===== src/rtl/wheel_speed_pkg.sv =====
// Shared definitions for the wheel speed sampler: FSM encoding, default sizing
// and the wrap-safe, saturating per-period delta.
package wheel_speed_pkg;

  localparam int DEF_N_CH   = 4;
  localparam int DEF_CNT_W  = 16;
  localparam int DEF_SPD_W  = 12;
  localparam int DEF_PERIOD = 50000;

  typedef enum logic [1:0] {
    IDLE,
    CAPTURE,
    SEND
  } state_t;

  localparam logic signed [DEF_CNT_W-1:0] SPD_MAX = DEF_CNT_W'((1 << (DEF_SPD_W - 1)) - 1);
  localparam logic signed [DEF_CNT_W-1:0] SPD_MIN = DEF_CNT_W'(-(1 << (DEF_SPD_W - 1)));

  typedef struct packed {
    logic signed [DEF_SPD_W-1:0] val;
    logic                        sat;
  } sat_res_t;

  // The modular subtraction makes a counter wrap between samples look like a small step.
  function automatic sat_res_t sat_delta(input logic [DEF_CNT_W-1:0] snap,
                                         input logic [DEF_CNT_W-1:0] base);
    sat_res_t                     r;
    logic signed [DEF_CNT_W-1:0]  raw;
    raw   = signed'(snap - base);
    r.sat = 1'b0;
    if (raw > SPD_MAX) begin
      r.val = SPD_MAX[DEF_SPD_W-1:0];
      r.sat = 1'b1;
    end else if (raw < SPD_MIN) begin
      r.val = SPD_MIN[DEF_SPD_W-1:0];
      r.sat = 1'b1;
    end else begin
      r.val = raw[DEF_SPD_W-1:0];
    end
    return r;
  endfunction

endpackage


===== src/rtl/wheel_speed_sampler_if.sv =====
// Speed readout stream: one signed speed word per beat, valid/ready handshake.
interface wheel_speed_sampler_if #(
  parameter int SPD_W = 12,
  parameter int CH_W  = 2
);
  logic signed [SPD_W-1:0] spd_data;
  logic [CH_W-1:0]         spd_ch;
  logic                    spd_sat;
  logic                    spd_last;
  logic                    spd_valid;
  logic                    spd_ready;

  modport master (
    output spd_data, spd_ch, spd_sat, spd_last, spd_valid,
    input  spd_ready
  );

  modport slave (
    input  spd_data, spd_ch, spd_sat, spd_last, spd_valid,
    output spd_ready
  );
endinterface


===== src/rtl/sample_timer.sv =====
// Sample period counter: tick on the last count of each period, and primed
// tracking so the first tick after reset or enable only establishes baselines.
module sample_timer import wheel_speed_pkg::*; #(
  parameter int PERIOD = DEF_PERIOD
) (
  input  logic clk,
  input  logic reset,
  input  logic en,
  output logic tick,
  output logic primed
);
  localparam int            CW   = (PERIOD > 1) ? $clog2(PERIOD) : 1;
  localparam logic [CW-1:0] LAST = CW'(PERIOD - 1);

  logic [CW-1:0] cnt_q, cnt_d;
  logic          primed_q, primed_d;

  always_comb begin
    tick     = en && (cnt_q == LAST);
    cnt_d    = cnt_q;
    primed_d = primed_q;
    if (!en) begin
      cnt_d    = '0;
      primed_d = 1'b0;
    end else begin
      cnt_d = (cnt_q == LAST) ? '0 : cnt_q + CW'(1);
      if (tick) primed_d = 1'b1;
    end
  end

  always_ff @(posedge clk or negedge reset) begin
    if (!reset) begin
      cnt_q    <= '0;
      primed_q <= 1'b0;
    end else begin
      cnt_q    <= cnt_d;
      primed_q <= primed_d;
    end
  end

  assign primed = primed_q;

endmodule


===== src/rtl/wheel_speed_sampler.sv =====
// Snapshots four encoder counts each sample period and streams saturated speeds.
// Optional WHEEL_SPEED_AVG_EN averages each speed with the previous frame's value.
module wheel_speed_sampler import wheel_speed_pkg::*; #(
  parameter int N_CH   = DEF_N_CH,
  parameter int CNT_W  = DEF_CNT_W,
  parameter int SPD_W  = DEF_SPD_W,
  parameter int PERIOD = DEF_PERIOD
) (
  input  logic                    clk,
  input  logic                    reset,
  input  logic                    en,
  input  logic [N_CH*CNT_W-1:0]   enc_count,
  wheel_speed_sampler_if.master   spd,
  output logic                    tick,
  output logic                    overrun,
  input  logic                    clr_overrun
);
  localparam int              CH_W    = (N_CH > 1) ? $clog2(N_CH) : 1;
  localparam logic [CH_W-1:0] CH_LAST = CH_W'(N_CH - 1);

  logic                    primed;
  logic                    xfer;
  state_t                  state_q, state_d;
  logic [CH_W-1:0]         ch_q, ch_d;
  logic                    overrun_q, overrun_d;
  logic [CNT_W-1:0]        snap_q [N_CH];
  logic [CNT_W-1:0]        snap_d [N_CH];
  logic [CNT_W-1:0]        base_q [N_CH];
  logic [CNT_W-1:0]        base_d [N_CH];
  logic signed [SPD_W-1:0] spd_q  [N_CH];
  logic signed [SPD_W-1:0] spd_d  [N_CH];
  logic                    sat_q  [N_CH];
  logic                    sat_d  [N_CH];
  sat_res_t                res;
`ifdef WHEEL_SPEED_AVG_EN
  logic signed [SPD_W-1:0] prev_q [N_CH];
  logic signed [SPD_W-1:0] prev_d [N_CH];
  logic signed [SPD_W:0]   sum;
`endif

  sample_timer #(.PERIOD(PERIOD)) u_timer (
    .clk    (clk),
    .reset  (reset),
    .en     (en),
    .tick   (tick),
    .primed (primed)
  );

  always_comb begin : fsm
    state_d   = state_q;
    ch_d      = ch_q;
    overrun_d = overrun_q;
    xfer      = (state_q == SEND) && spd.spd_ready;
    unique case (state_q)
      IDLE:    if (tick && primed) state_d = CAPTURE;
      CAPTURE: begin
        state_d = SEND;
        ch_d    = '0;
      end
      SEND: begin
        if (xfer) begin
          if (ch_q == CH_LAST) begin
            state_d = IDLE;
            ch_d    = '0;
          end else begin
            ch_d = ch_q + CH_W'(1);
          end
        end
      end
      default: state_d = IDLE;
    endcase
    // Set wins over clear; a tick landing on the final handshake still counts.
    if (clr_overrun) overrun_d = 1'b0;
    if (tick && primed && (state_q != IDLE)) overrun_d = 1'b1;
  end

  // A dropped frame keeps the old baseline, so the next delta spans every missed period.
  always_comb begin : datapath
    res = '0;
`ifdef WHEEL_SPEED_AVG_EN
    sum = '0;
`endif
    for (int i = 0; i < N_CH; i++) begin
      snap_d[i] = tick ? enc_count[i*CNT_W +: CNT_W] : snap_q[i];
      base_d[i] = base_q[i];
      spd_d[i]  = spd_q[i];
      sat_d[i]  = sat_q[i];
`ifdef WHEEL_SPEED_AVG_EN
      prev_d[i] = prev_q[i];
`endif
      res = sat_delta(snap_q[i], base_q[i]);
      if (tick && !primed) begin
        base_d[i] = enc_count[i*CNT_W +: CNT_W];
      end else if (state_q == CAPTURE) begin
        base_d[i] = snap_q[i];
        sat_d[i]  = res.sat;
`ifdef WHEEL_SPEED_AVG_EN
        sum       = {res.val[SPD_W-1], res.val} + {prev_q[i][SPD_W-1], prev_q[i]};
        spd_d[i]  = sum[SPD_W:1];
        prev_d[i] = res.val;
`else
        spd_d[i]  = res.val;
`endif
      end
    end
  end

  always_ff @(posedge clk or negedge reset) begin
    if (!reset) begin
      state_q   <= IDLE;
      ch_q      <= '0;
      overrun_q <= 1'b0;
      for (int i = 0; i < N_CH; i++) begin
        snap_q[i] <= '0;
        base_q[i] <= '0;
        spd_q[i]  <= '0;
        sat_q[i]  <= 1'b0;
`ifdef WHEEL_SPEED_AVG_EN
        prev_q[i] <= '0;
`endif
      end
    end else begin
      state_q   <= state_d;
      ch_q      <= ch_d;
      overrun_q <= overrun_d;
      for (int i = 0; i < N_CH; i++) begin
        snap_q[i] <= snap_d[i];
        base_q[i] <= base_d[i];
        spd_q[i]  <= spd_d[i];
        sat_q[i]  <= sat_d[i];
`ifdef WHEEL_SPEED_AVG_EN
        prev_q[i] <= prev_d[i];
`endif
      end
    end
  end

  assign spd.spd_valid = (state_q == SEND);
  assign spd.spd_data  = spd_q[ch_q];
  assign spd.spd_ch    = ch_q;
  assign spd.spd_sat   = sat_q[ch_q];
  assign spd.spd_last  = (state_q == SEND) && (ch_q == CH_LAST);
  assign overrun       = overrun_q;

endmodule


===== src/flat_wrapper.sv =====
// flat-port wrapper written by rule: the top's interface ports become plain ports
module wheel_speed_sampler_flat import wheel_speed_pkg::*;
#(
  parameter int N_CH   = DEF_N_CH,
  parameter int CNT_W  = DEF_CNT_W,
  parameter int SPD_W  = DEF_SPD_W,
  parameter int PERIOD = DEF_PERIOD
)
  (clk, reset, en, enc_count, tick, overrun, clr_overrun, spd_spd_data, spd_spd_ch, spd_spd_sat, spd_spd_last, spd_spd_valid, spd_spd_ready);
  wheel_speed_sampler_if #(.SPD_W(SPD_W), .CH_W(2)) spd_i ();
  input  logic clk;
  input  logic reset;
  input  logic en;
  input  logic [N_CH*CNT_W-1:0] enc_count;
  output logic tick;
  output logic overrun;
  input  logic clr_overrun;
  output wire logic [$bits(spd_i.spd_data)-1:0] spd_spd_data;
  output wire logic [$bits(spd_i.spd_ch)-1:0] spd_spd_ch;
  output wire logic [$bits(spd_i.spd_sat)-1:0] spd_spd_sat;
  output wire logic [$bits(spd_i.spd_last)-1:0] spd_spd_last;
  output wire logic [$bits(spd_i.spd_valid)-1:0] spd_spd_valid;
  input wire logic [$bits(spd_i.spd_ready)-1:0] spd_spd_ready;
  assign spd_spd_data = spd_i.spd_data;
  assign spd_spd_ch = spd_i.spd_ch;
  assign spd_spd_sat = spd_i.spd_sat;
  assign spd_spd_last = spd_i.spd_last;
  assign spd_spd_valid = spd_i.spd_valid;
  assign spd_i.spd_ready = spd_spd_ready;
  wheel_speed_sampler #(.N_CH(N_CH), .CNT_W(CNT_W), .SPD_W(SPD_W), .PERIOD(PERIOD)) u_core (.clk(clk), .reset(reset), .en(en), .enc_count(enc_count), .spd(spd_i), .tick(tick), .overrun(overrun), .clr_overrun(clr_overrun));
endmodule

===== config.mk =====
export PLATFORM = asap7
export DESIGN_NAME = wheel_speed_sampler_flat
export DESIGN_NICKNAME = d
export VERILOG_FILES = /design/src/rtl/wheel_speed_pkg.sv /design/src/rtl/wheel_speed_sampler_if.sv /design/src/rtl/sample_timer.sv /design/src/rtl/wheel_speed_sampler.sv /design/src/flat_wrapper.sv
export SDC_FILE = /design/constraint.sdc
export NUM_CORES = 1
export LEC_CHECK = 0
export BUFFER_PORTS_ARGS = -buffer_cell BUFx3_ASAP7_75t_R
export CAP_MARGIN = 30
export CELL_PAD_IN_SITES_DETAIL_PLACEMENT = 0
export CELL_PAD_IN_SITES_GLOBAL_PLACEMENT = 1
export CORE_ASPECT_RATIO = 1.2
export CORE_UTILIZATION = 46
export CORNER = TC
export DETAILED_ROUTE_END_ITERATION = 6
export HOLD_SLACK_MARGIN = 8.0
export PLACE_DENSITY = 0.86
export SLEW_MARGIN = 40
export SYNTH_ARGS = -nofsm -noshare
export SYNTH_HDL_FRONTEND = slang
export SYNTH_SLANG_ARGS = --single-unit

===== constraint.sdc =====
# times in ps, capacitances in fF
create_clock -name clk -period 990 [get_ports clk]
set_input_delay 99 -clock clk [delete_from_list [all_inputs] [get_ports clk]]
set_output_delay 99 -clock clk [all_outputs]
set_load 2 [all_outputs]

# After elaboration in Yosys (flattened, before gate mapping)
# Cells that the tools add are included.
classes:
  addsub: 6
  n_eq_ne: 8
  n_lt_le_gt_ge: 9
  reduce_logical: 15
  muxes: 39
  bitwise_logic: 2
op_table:
  columns: ["operator", "n"]
  rows:
  - ["$mux W16", 10]
  - ["$mux W12", 6]
  - ["$gt A16 B12 Y1 const B", 4]
  - ["$lt A16 B12 Y1 const B", 4]
  - ["$sub A16 B16 Y16", 4]
  - ["$mux W13", 4]
  - ["$bmux W12 S2", 1]
  - ["$add A16 B1 Y16 const B", 1]
  - ["$eq A16 B16 Y1 const B", 1]
  - ["$mux W1", 10]
  - ["$mux W2", 5]
  - ["$ne A2 B1 Y1 const B", 4]
  - ["$reduce_bool A2 Y1", 4]
  - ["$logic_and A1 B1 Y1", 6]
  - ["$pmux W2 S3", 1]
  - ["$eq A2 B2 Y1 const B", 2]
  - ["$pmux W2 S2", 1]
  - ["$reduce_and A2 Y1", 2]
  - ["$ge A3 B3 Y1 const B", 1]
  - ["$not A2 Y3", 1]
  - ["$reduce_and A3 Y1", 1]
  - ["$add A2 B1 Y2 const B", 1]
  - ["$bmux W1 S2", 1]
  - ["$eq A2 B1 Y1 const B", 1]
  - ["3 further kinds", 3]
word_totals:
  input_bits: 69
  ff_bits: 202
  out_inout_bits: 19
  wordCells: 100

# Longest topological paths before layout
# Gate-level depths: netlist of run 1.
logic_depth:
  word_depth: 5
  depth_mapped: 12
  depth_no_buf: 11

# By module
# From an unflattened synthesis of run 1, not the netlist that was laid out.
hier_totals:
  cells_unflattened: 1447
  hier_area_um2: 205.316
by_module_without_submodules:
  columns: ["module", "cells_per_inst", "instances", "seq_area_each_um2", "area_each_um2"]
  rows:
  - ["wheel_speed_sampler", 1364, 1, 70.130, 192.602]
  - ["sample_timer", 83, 1, 6.444, 12.714]

# Least setup slack after synthesis of run 1
# No wires, ideal clock.
synth_timing:
  path_type: "flip-flop to flip-flop"
  from: "register u_core.base_q[32] in the netlist's numbering"
  to: "register u_core.spd_q[28] in the netlist's numbering"
  period_less_slack_ps: 424.4
  path_stages_with_launch: 13
  required_ps: 961.7
  path_slack_ps: 565.6
  arrival_ps: 396.1
  setup_time_ps: 28.3
  n_path_buf: 1
  cell_sequence: "DFFASRHQNx1 INVx1 AND2x2 FAx1 MAJx2 OA211x2 OA21x2 OR4x1 AND3x1 OR4x1 BUFx2 AO21x1 OAI21x1"
synth_via:
  elab_chain_len: 4
  word_cells_on_any_way: 5
  classes_between: "1 x add/sub; 2 x order compare; 2 x mux"
synth_rtl:
  columns: ["element", "line_no", "text"]
  rows:
  - ["start: declaration", "wheel_speed_sampler.sv:28", "logic [CNT_W-1:0] base_q [N_CH];"]
  - ["start signal: indexed assignment", "wheel_speed_sampler.sv:128", "base_q[i] <= base_d[i];"]
  - ["$sub A16 B16 Y16 *", "wheel_speed_pkg.sv:29", "raw = signed'(snap - base);"]
  - ["$lt A16 B12 Y1", "wheel_speed_pkg.sv:34", "end else if (raw < SPD_MIN) begin"]
  - ["$mux W12", "wheel_speed_pkg.sv:34", null]
  - ["$mux W13 *", "wheel_speed_pkg.sv:31", "if (raw > SPD_MAX) begin"]
  - ["end signal: indexed assignment", "wheel_speed_sampler.sv:129", "spd_q[i] <= spd_d[i];"]
  - ["end: declaration", "wheel_speed_sampler.sv:30", "logic signed [SPD_W-1:0] spd_q [N_CH];"]
# Mark *: on every way between the ends. The rest lies on a longest branch, timed or not.
# A chain may end at the register's enable or synchronous reset.

# Final worst setup path of run 1
layout_timing:
  from: "register u_core.u_timer.cnt_q[0]"
  to: "register u_core.spd_q[34] in the netlist's numbering"
layout_via:
  elab_chain_len: 5
layout_rtl:
  columns: ["element", "line_no", "text"]
  rows:
  - ["start: declaration", "sample_timer.sv:15", "logic [CW-1:0] cnt_q, cnt_d;"]
  - ["start signal: assignment", "sample_timer.sv:36", "cnt_q <= cnt_d;"]
  - ["$eq A16 B16 Y1", "sample_timer.sv:19", "tick = en && (cnt_q == LAST);"]
  - ["$logic_and A1 B1 Y1", "sample_timer.sv:19", null]
  - ["$logic_and A1 B1 Y1", "wheel_speed_sampler.sv:92", "if (tick && !primed) begin"]
  - ["$not A1 Y1 (no line)", null, null]
  - ["$reduce_and A2 Y1 (no line)", null, null]
# No other way between the ends.

==> results of run 1 <==
## power by group
group	total, mW	leakage, nW	switching (mW)	internal [mW]
registers	0.188	38.6	0.000403	0.188
logic	0.0206	179	0.0134	0.00694
clock network	0.196	8.10	0.0890	0.107
total	0.405	226	0.103	0.302
## kinds of logic (layout without fill, tap and decap cells)
family,after synthesis,count (layout),synth area share
xor gates and xnor gates,116,116,0.0893
AOI/OAI and AO/OA,480,480,0.278
buffers and inverters,203,254,0.0541
other,1,202,0.000210
DFF,202,202,0.367
and+or+nand+nor,462,462,0.198
adders and majority gates,19,19,0.0134
## registers in the layout, summed over array words and instances (netlist names)
name	flops
u_core.u_timer.cnt_q	16
u_core.overrun	1
u_core.state_q	2
u_core.base_q	64
u_core.spd_q	48
u_core.sat_q	4
u_core.snap_q	64
u_core.u_timer.primed	1
u_core.spd.spd_ch	2
## cell usage in the layout, fill, tap and decap left out, types with 5 or more instances in the layout
cell and instances:
AO211x2 10, OR2x2 36, AND2x2 86, AO221x1 28
XOR2x2 40, AOI211x1 69, AO22x1 27, BUFx3 95
OA31x2 6, TIEHIx1 202, DFFASRHQNx1 202, AO32x1 24
AOI21x1 18, AOI22x1 6, MAJx2 15, NAND2x1 84
OAI21x1 16, OA21x2 31, OR4x1 13, AO21x1 193
AND5x1 5, NOR2x1 99, OA211x2 41, BUFx8 5
INVx1 124, AND3x1 86, BUFx16f 17, OR3x1 28
XNOR2x2 75, AND4x1 22
## area by class of cell
type / count / share of cell area
Multi-Input combinational cell: 1077 / 0.516
Sequential cell: 202 / 0.328
Timing Repair Buffer: 107 / 0.0492
Tie cell: 202 / 0.0379
Inverter: 125 / 0.0235
Tap cell: 172 / 0.0215
Clock buffer: 19 / 0.0214
Clock inverter: 3 / 0.00206
## per-layer routing
layer  vias up  track usage  share of wire
M1        5512            -              -
M2        8234        0.216           0.38
M3         681        0.198           0.52
M4          62       0.0183          0.085
M5           0       0.0156          0.019
M6           0            0              0
M7           -            0              0
## worst min path at each step
stage          slack (ps)  cells after the start                          from                            end
6_report               24                      1                         reset  u_core.snap_q[12]$_DFFE_PN0P_
2_1_floorplan          55                      1   u_core.sat_q[0]$_DFFE_PN0P_    u_core.sat_q[0]$_DFFE_PN0P_
5_1_grt                23                      1                         reset  u_core.snap_q[12]$_DFFE_PN0P_
4_1_cts                24                      1                         reset  u_core.snap_q[12]$_DFFE_PN0P_
3_5_place_dp           59                      1  u_core.spd_q[35]$_DFFE_PN0P_   u_core.spd_q[35]$_DFFE_PN0P_
3_3_place_gp           59                      1  u_core.spd_q[35]$_DFFE_PN0P_   u_core.spd_q[35]$_DFFE_PN0P_
==> results.toml, run 1 <==
[setup_path]
timing.critical_path.from_type = "flip-flop"
crit_path_max_fanout = 23
crit_path_max_incr_delay_ps = 76
crit_path_depth = 10
worst_setup_path_end_kind = "flip-flop"
cp.arrival_ps = 567
wp_buf_inv = 2
crit_path_top_delay_cell = "DFFASRHQNx1"
ff2ff_path_depth = 10
startpoint = "u_core.u_timer.cnt_q[0]$_DFF_PN0_"
r2r_setup_slack_ps = 483
cp.required_ps = 1050
worst_path_most_repeated_cell = "AND4x1"
worst_r2r_endpoint = "u_core.spd_q[34]$_DFFE_PN0P_"
worstSetupPathType = "reg2reg"
cp_cell_sequence = "OR4x1, INVx1, AND4x1, AND3x1, NOR2x1, BUFx3, AND4x1, AND4x1, AOI211x1, AO31x2"
family_with_the_most_delay_on_the_worst_path = "simple AND/OR/NAND/NOR gates"
critical_path.reg2reg.startpoint = "u_core.u_timer.cnt_q[0]$_DFF_PN0_"
setup.worst_path.end = "u_core.spd_q[34]$_DFFE_PN0P_"

[synthesis]
synth_cell_type_count = 41
post_synth_instance_area_sq_um = 208
synthTopCellsByCount = "DFFASRHQNx1 (202), AO21x1 (193), INVx1 (125)"
synth.top_cell.area_share = 0.367
seq_area_frac_synth = 0.367
ys.flop_type = "DFFASRHQNx1"
synth_async_sr_flop_share = 1.00
synthTopCellsByArea = "DFFASRHQNx1 (37%), AO21x1 (8.1%), AOI211x1 (5.8%)"
netlist_instances = 1483
synth_area_leader_cell = "DFFASRHQNx1"
synth_area_per_cell_sq_um = 0.141
synth_most_common_cell = "DFFASRHQNx1"
yosysWarningCount = 1
synth-seq-cells = 202

[cells_and_area]
fraction_of_final_layout_cells_with_drive_strength_greater_than_1 = 0.277
register_area_sq_um = 76.6
final_net_count = 1802
num_antenna_cells = 0
fillCellCount = 2293
finalInstanceArea_sq_um = 233
areaGrowthSynthToFinish_pct = 12.0
finalNonFillerCells = 1907
area_occupied_by_multi_input_gates_sq_um = 121
post-route-util = 0.519

[place]
place_worst_setup_slack_ps = 495
portBuffers = 87
post_place_cells = 1879
routabilityCongestion = 0.581
dp.final_hpwl_um = 3030
post_place_cell_area_sq_um = 226

[timing]
hold_ws_ps = 24.3
fin_setup_tns_ps = 0
report.final.slew_viol_count = 0
grt_setup_unrepaired = "false"
fin_worst_skew_ps = 7.62
worstMarginPinSlew_ps = 197
post-route-min-period_ps = 507
setup_viol = 0
period_share = 0.512
worst_path_setup_slack_after_routing_ps = 483
achievable_frequency_mhz = 1970
timing.slew.headroom = 0.384
final_hold_violation_count = 0

[run]
max_cap_violations = 0

[power_and_ir_drop]
design_power_total_uw = 405
total_leakage_power_nw = 226
p_per_area_nw_per_um2 = 1740
ir_drop_mv = 1.03

[die]
pin_count = 88
fp.dieArea_sq_um = 543
design.core.area_sq_um = 450
core.rowCount = 86
die_x_um = 21.4
die_height_um = 25.3
floorplan.initialDensity = 0.463

[drt]
detail_route.drc_violations = 0
post_drt_via_cell_ratio = 7.60
wl_m4_um = 357
route.vias.total = 14500
drt.antenna.violating_nets = 0
m2_length_um = 1580
detail_route.wirelength_um = 4180
firstDrtPassIters = 6
wl_m3_um = 2160
detailed_router_s_first_iteration_violation_count = 459
routedWlPerCell_um = 2.19

[clocking]
cts-buffers-inserted = 14
cts-root-to-sink-buffers = 3
post_cts.resized_instances = 0
cts-hold-fix-buffers = 0
cts_htree_levels = 1
cts.sinks = 202
tritoncts_clock_tree = "done"
clkTransAtPathRegs_ps = 15
ctsRootBufferMaster = "BUFx8"
cts_setup_buffers = 0
insertion_delay_ps = 84

[global_routing]
grt-ovfl-total = 0
global_route.usage.total = 0.0923
maximum_number_of_pins_on_one_net_before_global_route_repair = 105
grt_first_pass_wirelength_um = 6670
grt_pass1_vias = 13200

[status]
result_of_the_run = "completed"

[min_path]
hp-class = "in2async"
Note: power is estimated with default switching activity, not from simulation.
==> run 2: changes to the inputs <==
--- a/config.mk
+++ b/config.mk
@@ -14,7 +14,7 @@
 export CORNER = TC
 export DETAILED_ROUTE_END_ITERATION = 6
 export HOLD_SLACK_MARGIN = 8.0
-export PLACE_DENSITY = 0.86
+export PLACE_DENSITY = 0.88
 export SLEW_MARGIN = 40
 export SYNTH_ARGS = -nofsm -noshare
 export SYNTH_HDL_FRONTEND = slang
==> constraint.sdc (replaced) <==
# times in ps, capacitances in fF
create_clock -name clk -period 420 [get_ports clk]
set_input_delay 42 -clock clk [delete_from_list [all_inputs] [get_ports clk]]
set_output_delay 42 -clock clk [all_outputs]
set_load 2 [all_outputs]
==> results.toml, run 2 (synthesized netlist as in run 1, its figures left out) <==
[place]
dp.final_hpwl_um = 3070
routabilityCongestion = 0.568
post_place_cells = 1932
post_place_cell_area_sq_um = 231
portBuffers = 87

[drt]
detailed_router_s_first_iteration_violation_count = 356
wl_m3_um = 2210
detail_route.wirelength_um = 4290
post_drt_via_cell_ratio = 7.22
routedWlPerCell_um = 2.03
route.vias.total = 15300
firstDrtPassIters = 6
detail_route.drc_violations = 0
m2_length_um = 1610
drt.antenna.violating_nets = 0
wl_m4_um = 400

[setup_path]
timing.critical_path.from_type = "flip-flop"
crit_path_max_fanout = 11
worst_r2r_endpoint = "u_core.spd_q[25]$_DFFE_PN0P_"
worstSetupPathType = "reg2reg"
ff2ff_path_depth = 12
worst_setup_path_end_kind = "flip-flop"
cp.arrival_ps = 480
cp.required_ps = 487
r2r_setup_slack_ps = 7
critical_path.reg2reg.startpoint = "u_core.base_q[32]$_DFFE_PN0P_"

[power_and_ir_drop]
total_leakage_power_nw = 247
power.switching_uw = 262
power.share.combinational = 0.073
power.switching_fraction = 0.265
cellInternalPower_uw = 724
ir_drop_mv = 2.42
power_frac_clock = 0.478
p_seq_frac = 0.450
p_per_area_nw_per_um2 = 3960

[global_routing]
global_route.usage.total = 0.0953
grt-ovfl-total = 0
grt_first_pass_wirelength_um = 6950
grt_pass1_vias = 14200
maximum_number_of_pins_on_one_net_before_global_route_repair = 85

[timing]
period_share = 0.983
report.final.slew_viol_count = 0
post-route-min-period_ps = 413
fin_setup_tns_ps = 0
grt_setup_unrepaired = "true"
worstMarginPinSlew_ps = 172
setup_viol = 0
final_hold_violation_count = 0
achievable_frequency_mhz = 2420
timing.slew.headroom = 0.463
fin_worst_skew_ps = 8.89

[die]
pin_count = 88
floorplan.initialDensity = 0.463
core.rowCount = 86
die_x_um = 21.4
design.core.area_sq_um = 450
die_height_um = 25.3
fp.dieArea_sq_um = 543

[clocking]
cts.sinks = 202
insertion_delay_ps = 85
cts-buffers-inserted = 14
cts-root-to-sink-buffers = 3
tritoncts_clock_tree = "done"
ctsRootBufferMaster = "BUFx8"
cts_htree_levels = 1
clkTransAtPathRegs_ps = 17

[cells_and_area]
areaGrowthSynthToFinish_pct = 19.6
final_net_count = 2006
area_occupied_by_multi_input_gates_sq_um = 121
fraction_of_final_layout_cells_with_drive_strength_greater_than_1 = 0.355
largestRegisters = "u_core.base_q x64, u_core.snap_q x64, u_core.spd_q x48"
finalInstanceArea_sq_um = 249
finalNonFillerCells = 2113
fillCellCount = 2409
num_antenna_cells = 0
most_used_cells_in_the_layout_excluding_fill_and_tap_cells = "DFFASRHQNx1 (202), TIEHIx1 (202), AO21x1 (192)"
register_area_sq_um = 76.6

[status]
result_of_the_run = "completed"

[run]
max_cap_violations = 0

[min_path]
hp-class = "in2async"
## run 2: cell types whose count changed in the layout (fill, tap and decap cells not counted), moves of 2 or more
cell	before	now
BUFx3	95	144
BUFx6f	2	12
BUFx16f	17	13
BUFx2	1	146
INVx4	1	3
## run 2: layer usage
metal / share of wire / GRT usage / vias to the layer above
M1: - / - / 5924
M7: 0 / 0 / -
M6: 0 / 0 / 0
M5: 0.017 / 0.0150 / 0
M4: 0.093 / 0.0175 / 58
M3: 0.51 / 0.204 / 744
M2: 0.38 / 0.226 / 8539
## run 2: metrics by stage
| stage | util | hold slack, ps | worst slack, ps | power [mW] |
|---|---|---|---|---|
| final | 0.554 | 9.42 | 6.95 | 0.986 |
| after global routing | 0.554 | 8.20 | -2.54 | 1.01 |
| after CTS | 0.549 | 8.26 | 0.199 | 0.988 |
| after detailed placement | 0.513 | 52.8 | -3.55 | 0.502 |
| after global placement | 0.513 | 54.7 | 6.74 | 0.502 |
| after floorplan | - | 20.8 | 1.59 | 0.471 |
## run 2: critical path, stage by stage (launching register included)
cell,delay [ps]
DFFASRHQNx1,62
INVx1,16
AND2x2,24
FAx1,21
MAJx2,36
OA211x2,40
OA21x2,27
OR4x1,39
AND3x1,20
OR4x1,40
BUFx6f,25
AOI21x1,15
OA31x2,28
## run 2: worst max-delay path by stage
| stage | from | end | slack [ps] |
|---|---|---|---|
| global placement | u_core.snap_q[6]$_DFFE_PN0P_ | u_core.spd_q[5]$_DFFE_PN0P_ | 7 |
| finish | u_core.base_q[32]$_DFFE_PN0P_ | u_core.spd_q[25]$_DFFE_PN0P_ | 7 |
| global route | u_core.base_q[32]$_DFFE_PN0P_ | u_core.spd_q[25]$_DFFE_PN0P_ | -3 |
| detailed placement | u_core.base_q[48]$_DFFE_PN0P_ | u_core.spd_q[36]$_DFFE_PN0P_ | -4 |
| CTS | u_core.base_q[48]$_DFFE_PN0P_ | u_core.spd_q[36]$_DFFE_PN0P_ | 0.2 |
| floorplan | u_core.base_q[32]$_DFFE_PN0P_ | u_core.spd_q[28]$_DFFE_PN0P_ | 2 |
## run 2: layout make-up
cell class	count	share of cell area
clock buffer	17	0.0191
tap	172	0.0201
timing repair buffer	309	0.107
inverter	125	0.0220
clock inverter	7	0.00345
sequential	202	0.307
tie	202	0.0354
multi-input combinational	1079	0.486
## run 2: power groups by stage
stage	combinational, mW	clock, mW	sequential, mW
3_5_place_dp	0.0475	0	0.455
4_1_cts	0.0698	0.474	0.444
6_report	0.0719	0.471	0.443
5_1_grt	0.0767	0.490	0.443
3_3_place_gp	0.0470	0	0.455
2_1_floorplan	0.0156	0	0.455
## run 2: repair_timing
action | CTS | global route
resized for setup | 1 | 9
setup endpoints to repair | 23 | 41
gates cloned | 1 | 1
hold endpoints to repair | 179 | 4
hold buffers | 143 | 3
pin swaps | 3 | 13
setup buffers | 0 | 6
==> run 3: changes to the inputs <==
--- a/config.mk
+++ b/config.mk
@@ -12,9 +12,11 @@
 export CORE_ASPECT_RATIO = 1.2
 export CORE_UTILIZATION = 46
 export CORNER = TC
+export CTS_CLUSTER_DIAMETER = 15
 export DETAILED_ROUTE_END_ITERATION = 6
 export HOLD_SLACK_MARGIN = 8.0
 export PLACE_DENSITY = 0.88
+export SETUP_SLACK_MARGIN = 15.0
 export SLEW_MARGIN = 40
 export SYNTH_ARGS = -nofsm -noshare
 export SYNTH_HDL_FRONTEND = slang
==> results.toml, run 3 (synthesized netlist as in run 1, its figures left out) <==
[drt]
post_drt_via_cell_ratio = 7.25
detailed_router_s_first_iteration_violation_count = 415
m2_length_um = 1650
firstDrtPassIters = 6
wl_m4_um = 402
routedWlPerCell_um = 2.05
detail_route.drc_violations = 0
highest_layer = "M5"
wl_m3_um = 2250
drt.antenna.violating_nets = 0
detail_route.wirelength_um = 4380
route.vias.total = 15500

[min_path]
worstHoldStart = "enc_count[15]"
hp-class = "in2reg"

[die]
die_x_um = 21.4
die_height_um = 25.3
core.rowCount = 86
floorplan.initialDensity = 0.463
pin_count = 88
fp.dieArea_sq_um = 543
design.core.area_sq_um = 450

[clocking]
cts.sinks = 202
ctsRootBufferMaster = "BUFx8"
tritoncts_clock_tree = "done"
cts-root-to-sink-buffers = 3
cts_htree_levels = 1
clkTransAtPathRegs_ps = 20
cts-buffers-inserted = 14
insertion_delay_ps = 83

[timing]
worstMarginPinSlew_ps = 223
report.final.slew_viol_count = 0
timing.slew.headroom = 0.305
grt_setup_unrepaired = "true"
final_hold_violation_count = 0
worst_path_setup_slack_after_routing_ps = 6.68
fin_worst_skew_ps = 7.60
post-route-min-period_ps = 413
setup_viol = 0
period_share = 0.984
achievable_frequency_mhz = 2420

[place]
dp.final_hpwl_um = 3050
place_worst_setup_slack_ps = -2.80
post_place_cells = 1929
routabilityCongestion = 0.579
portBuffers = 87

[cells_and_area]
areaGrowthSynthToFinish_pct = 20.6
finalNonFillerCells = 2134
final_net_count = 2027
fraction_of_final_layout_cells_with_drive_strength_greater_than_1 = 0.363
num_antenna_cells = 0
largestRegisters = "u_core.base_q x64, u_core.snap_q x64, u_core.spd_q x48"
most_used_cells_in_the_layout_excluding_fill_and_tap_cells = "DFFASRHQNx1 (202), TIEHIx1 (202), AO21x1 (191)"
fillCellCount = 2388

[power_and_ir_drop]
design_power_total_uw = 969
ir_drop_mv = 2.74
total_leakage_power_nw = 252
p_per_area_nw_per_um2 = 3860

[setup_path]
crit_path_max_fanout = 12
crit_path_top_delay_cell = "DFFASRHQNx1"
worstSetupPathType = "reg2reg"
startpoint = "u_core.base_q[48]$_DFFE_PN0P_"
family_with_the_most_delay_on_the_worst_path = "compound AO/OA/AOI/OAI gates"
wp_buf_inv = 2
worst_setup_path_end_kind = "flip-flop"
critical_path.reg2reg.startpoint = "u_core.base_q[48]$_DFFE_PN0P_"
cp.arrival_ps = 476
cp_cell_sequence = "INVx1, AND2x2, FAx1, MAJx2, OA211x2, OA21x2, OR3x1, XNOR2x2, OR4x1, AOI21x1, BUFx6f, AO221x1"
cp.required_ps = 482
timing.critical_path.from_type = "flip-flop"
crit_path_max_incr_delay_ps = 63

[status]
result_of_the_run = "completed"

[global_routing]
global_route.usage.total = 0.0956
maximum_number_of_pins_on_one_net_before_global_route_repair = 132
grt_first_pass_wirelength_um = 6980
grt-ovfl-total = 0
grt_pass1_vias = 14100

[run]
max_cap_violations = 0
run 3: changes by cell type in the layout (fill, tap and decap cells not counted), sizes merged:
cell,before,now
AO21,193,194
XNOR2,77,78
BUF,326,346
AND2,87,88
INV,131,130
AOI21,19,18
run 3: power breakdown:
group / internal [mW] / switching, mW / total [mW] / leakage, nW
logic: 0.0336 / 0.0386 / 0.0724 / 206
registers: 0.443 / 0.000400 / 0.443 / 38.6
clock network: 0.236 / 0.217 / 0.454 / 7.84
run 3: what timing repair did:
item / 4_1_cts / 5_1_grt
gates resized for setup: 4 / 9
setup buffers: 13 / 17
hold buffers: 135 / 7
pin swaps: 13 / 19
cloned: 0 / 5
endpoints found under the setup margin: 46 / 60
endpoints found under the hold margin: 194 / 8
run 3: area by class of cell:
type	instances	area [sq um]	share of cell area
clock inverters	6	0.831	0.00331
flip-flops and latches	202	76.6	0.305
clock buffers	18	4.59	0.0183
repair buffers	328	28.7	0.114
tie cells	202	8.84	0.0351
well taps	172	5.02	0.0199
multi-input cells	1081	121	0.483
inverters	125	5.48	0.0218
run 3: path summary, 6_finish.rpt:
check / cells past startpoint / slack (ps) / end
setup / recovery: 12 / 7 / u_core.spd_q[38]$_DFFE_PN0P_
hold / removal: 4 / 11 / u_core.base_q[63]$_DFFE_PN0P_
setup reg to reg: 12 / 7 / u_core.spd_q[38]$_DFFE_PN0P_
hold reg to reg: 1 / 58 / u_core.sat_q[0]$_DFFE_PN0P_
max in group asynchronous: 7 / 309 / u_core.base_q[30]$_DFFE_PN0P_
min in group asynchronous: 5 / 23 / u_core.snap_q[42]$_DFFE_PN0P_
run 3: stage by stage:
| stage | TNS [ps] | util | hold slack, ps | cell area [sq um] |
|---|---|---|---|---|
| after global placement | 0 | 0.512 | 59.4 | 230 |
| after detailed placement | -7.65 | 0.512 | 58.4 | 230 |
| final | 0 | 0.559 | 11.3 | 251 |
| after CTS | 0 | 0.549 | 9.69 | 247 |
| after global routing | -13.2 | 0.559 | 8.16 | 251 |
| after floorplan | 0 | - | 20.8 | 217 |
run 3: tightest hold or removal path, cell delays in order:
cell and delay (ps):
BUFx2 15, BUFx3 16, BUFx2 18, AO21x1 20
run 3: per-layer routing:
layer	global-route usage	vias up
M4	0.0168	64
M6	0	0
M1	-	5966
M3	0.205	793
M2	0.225	8654
M7	0	-
M5	0.0156	0
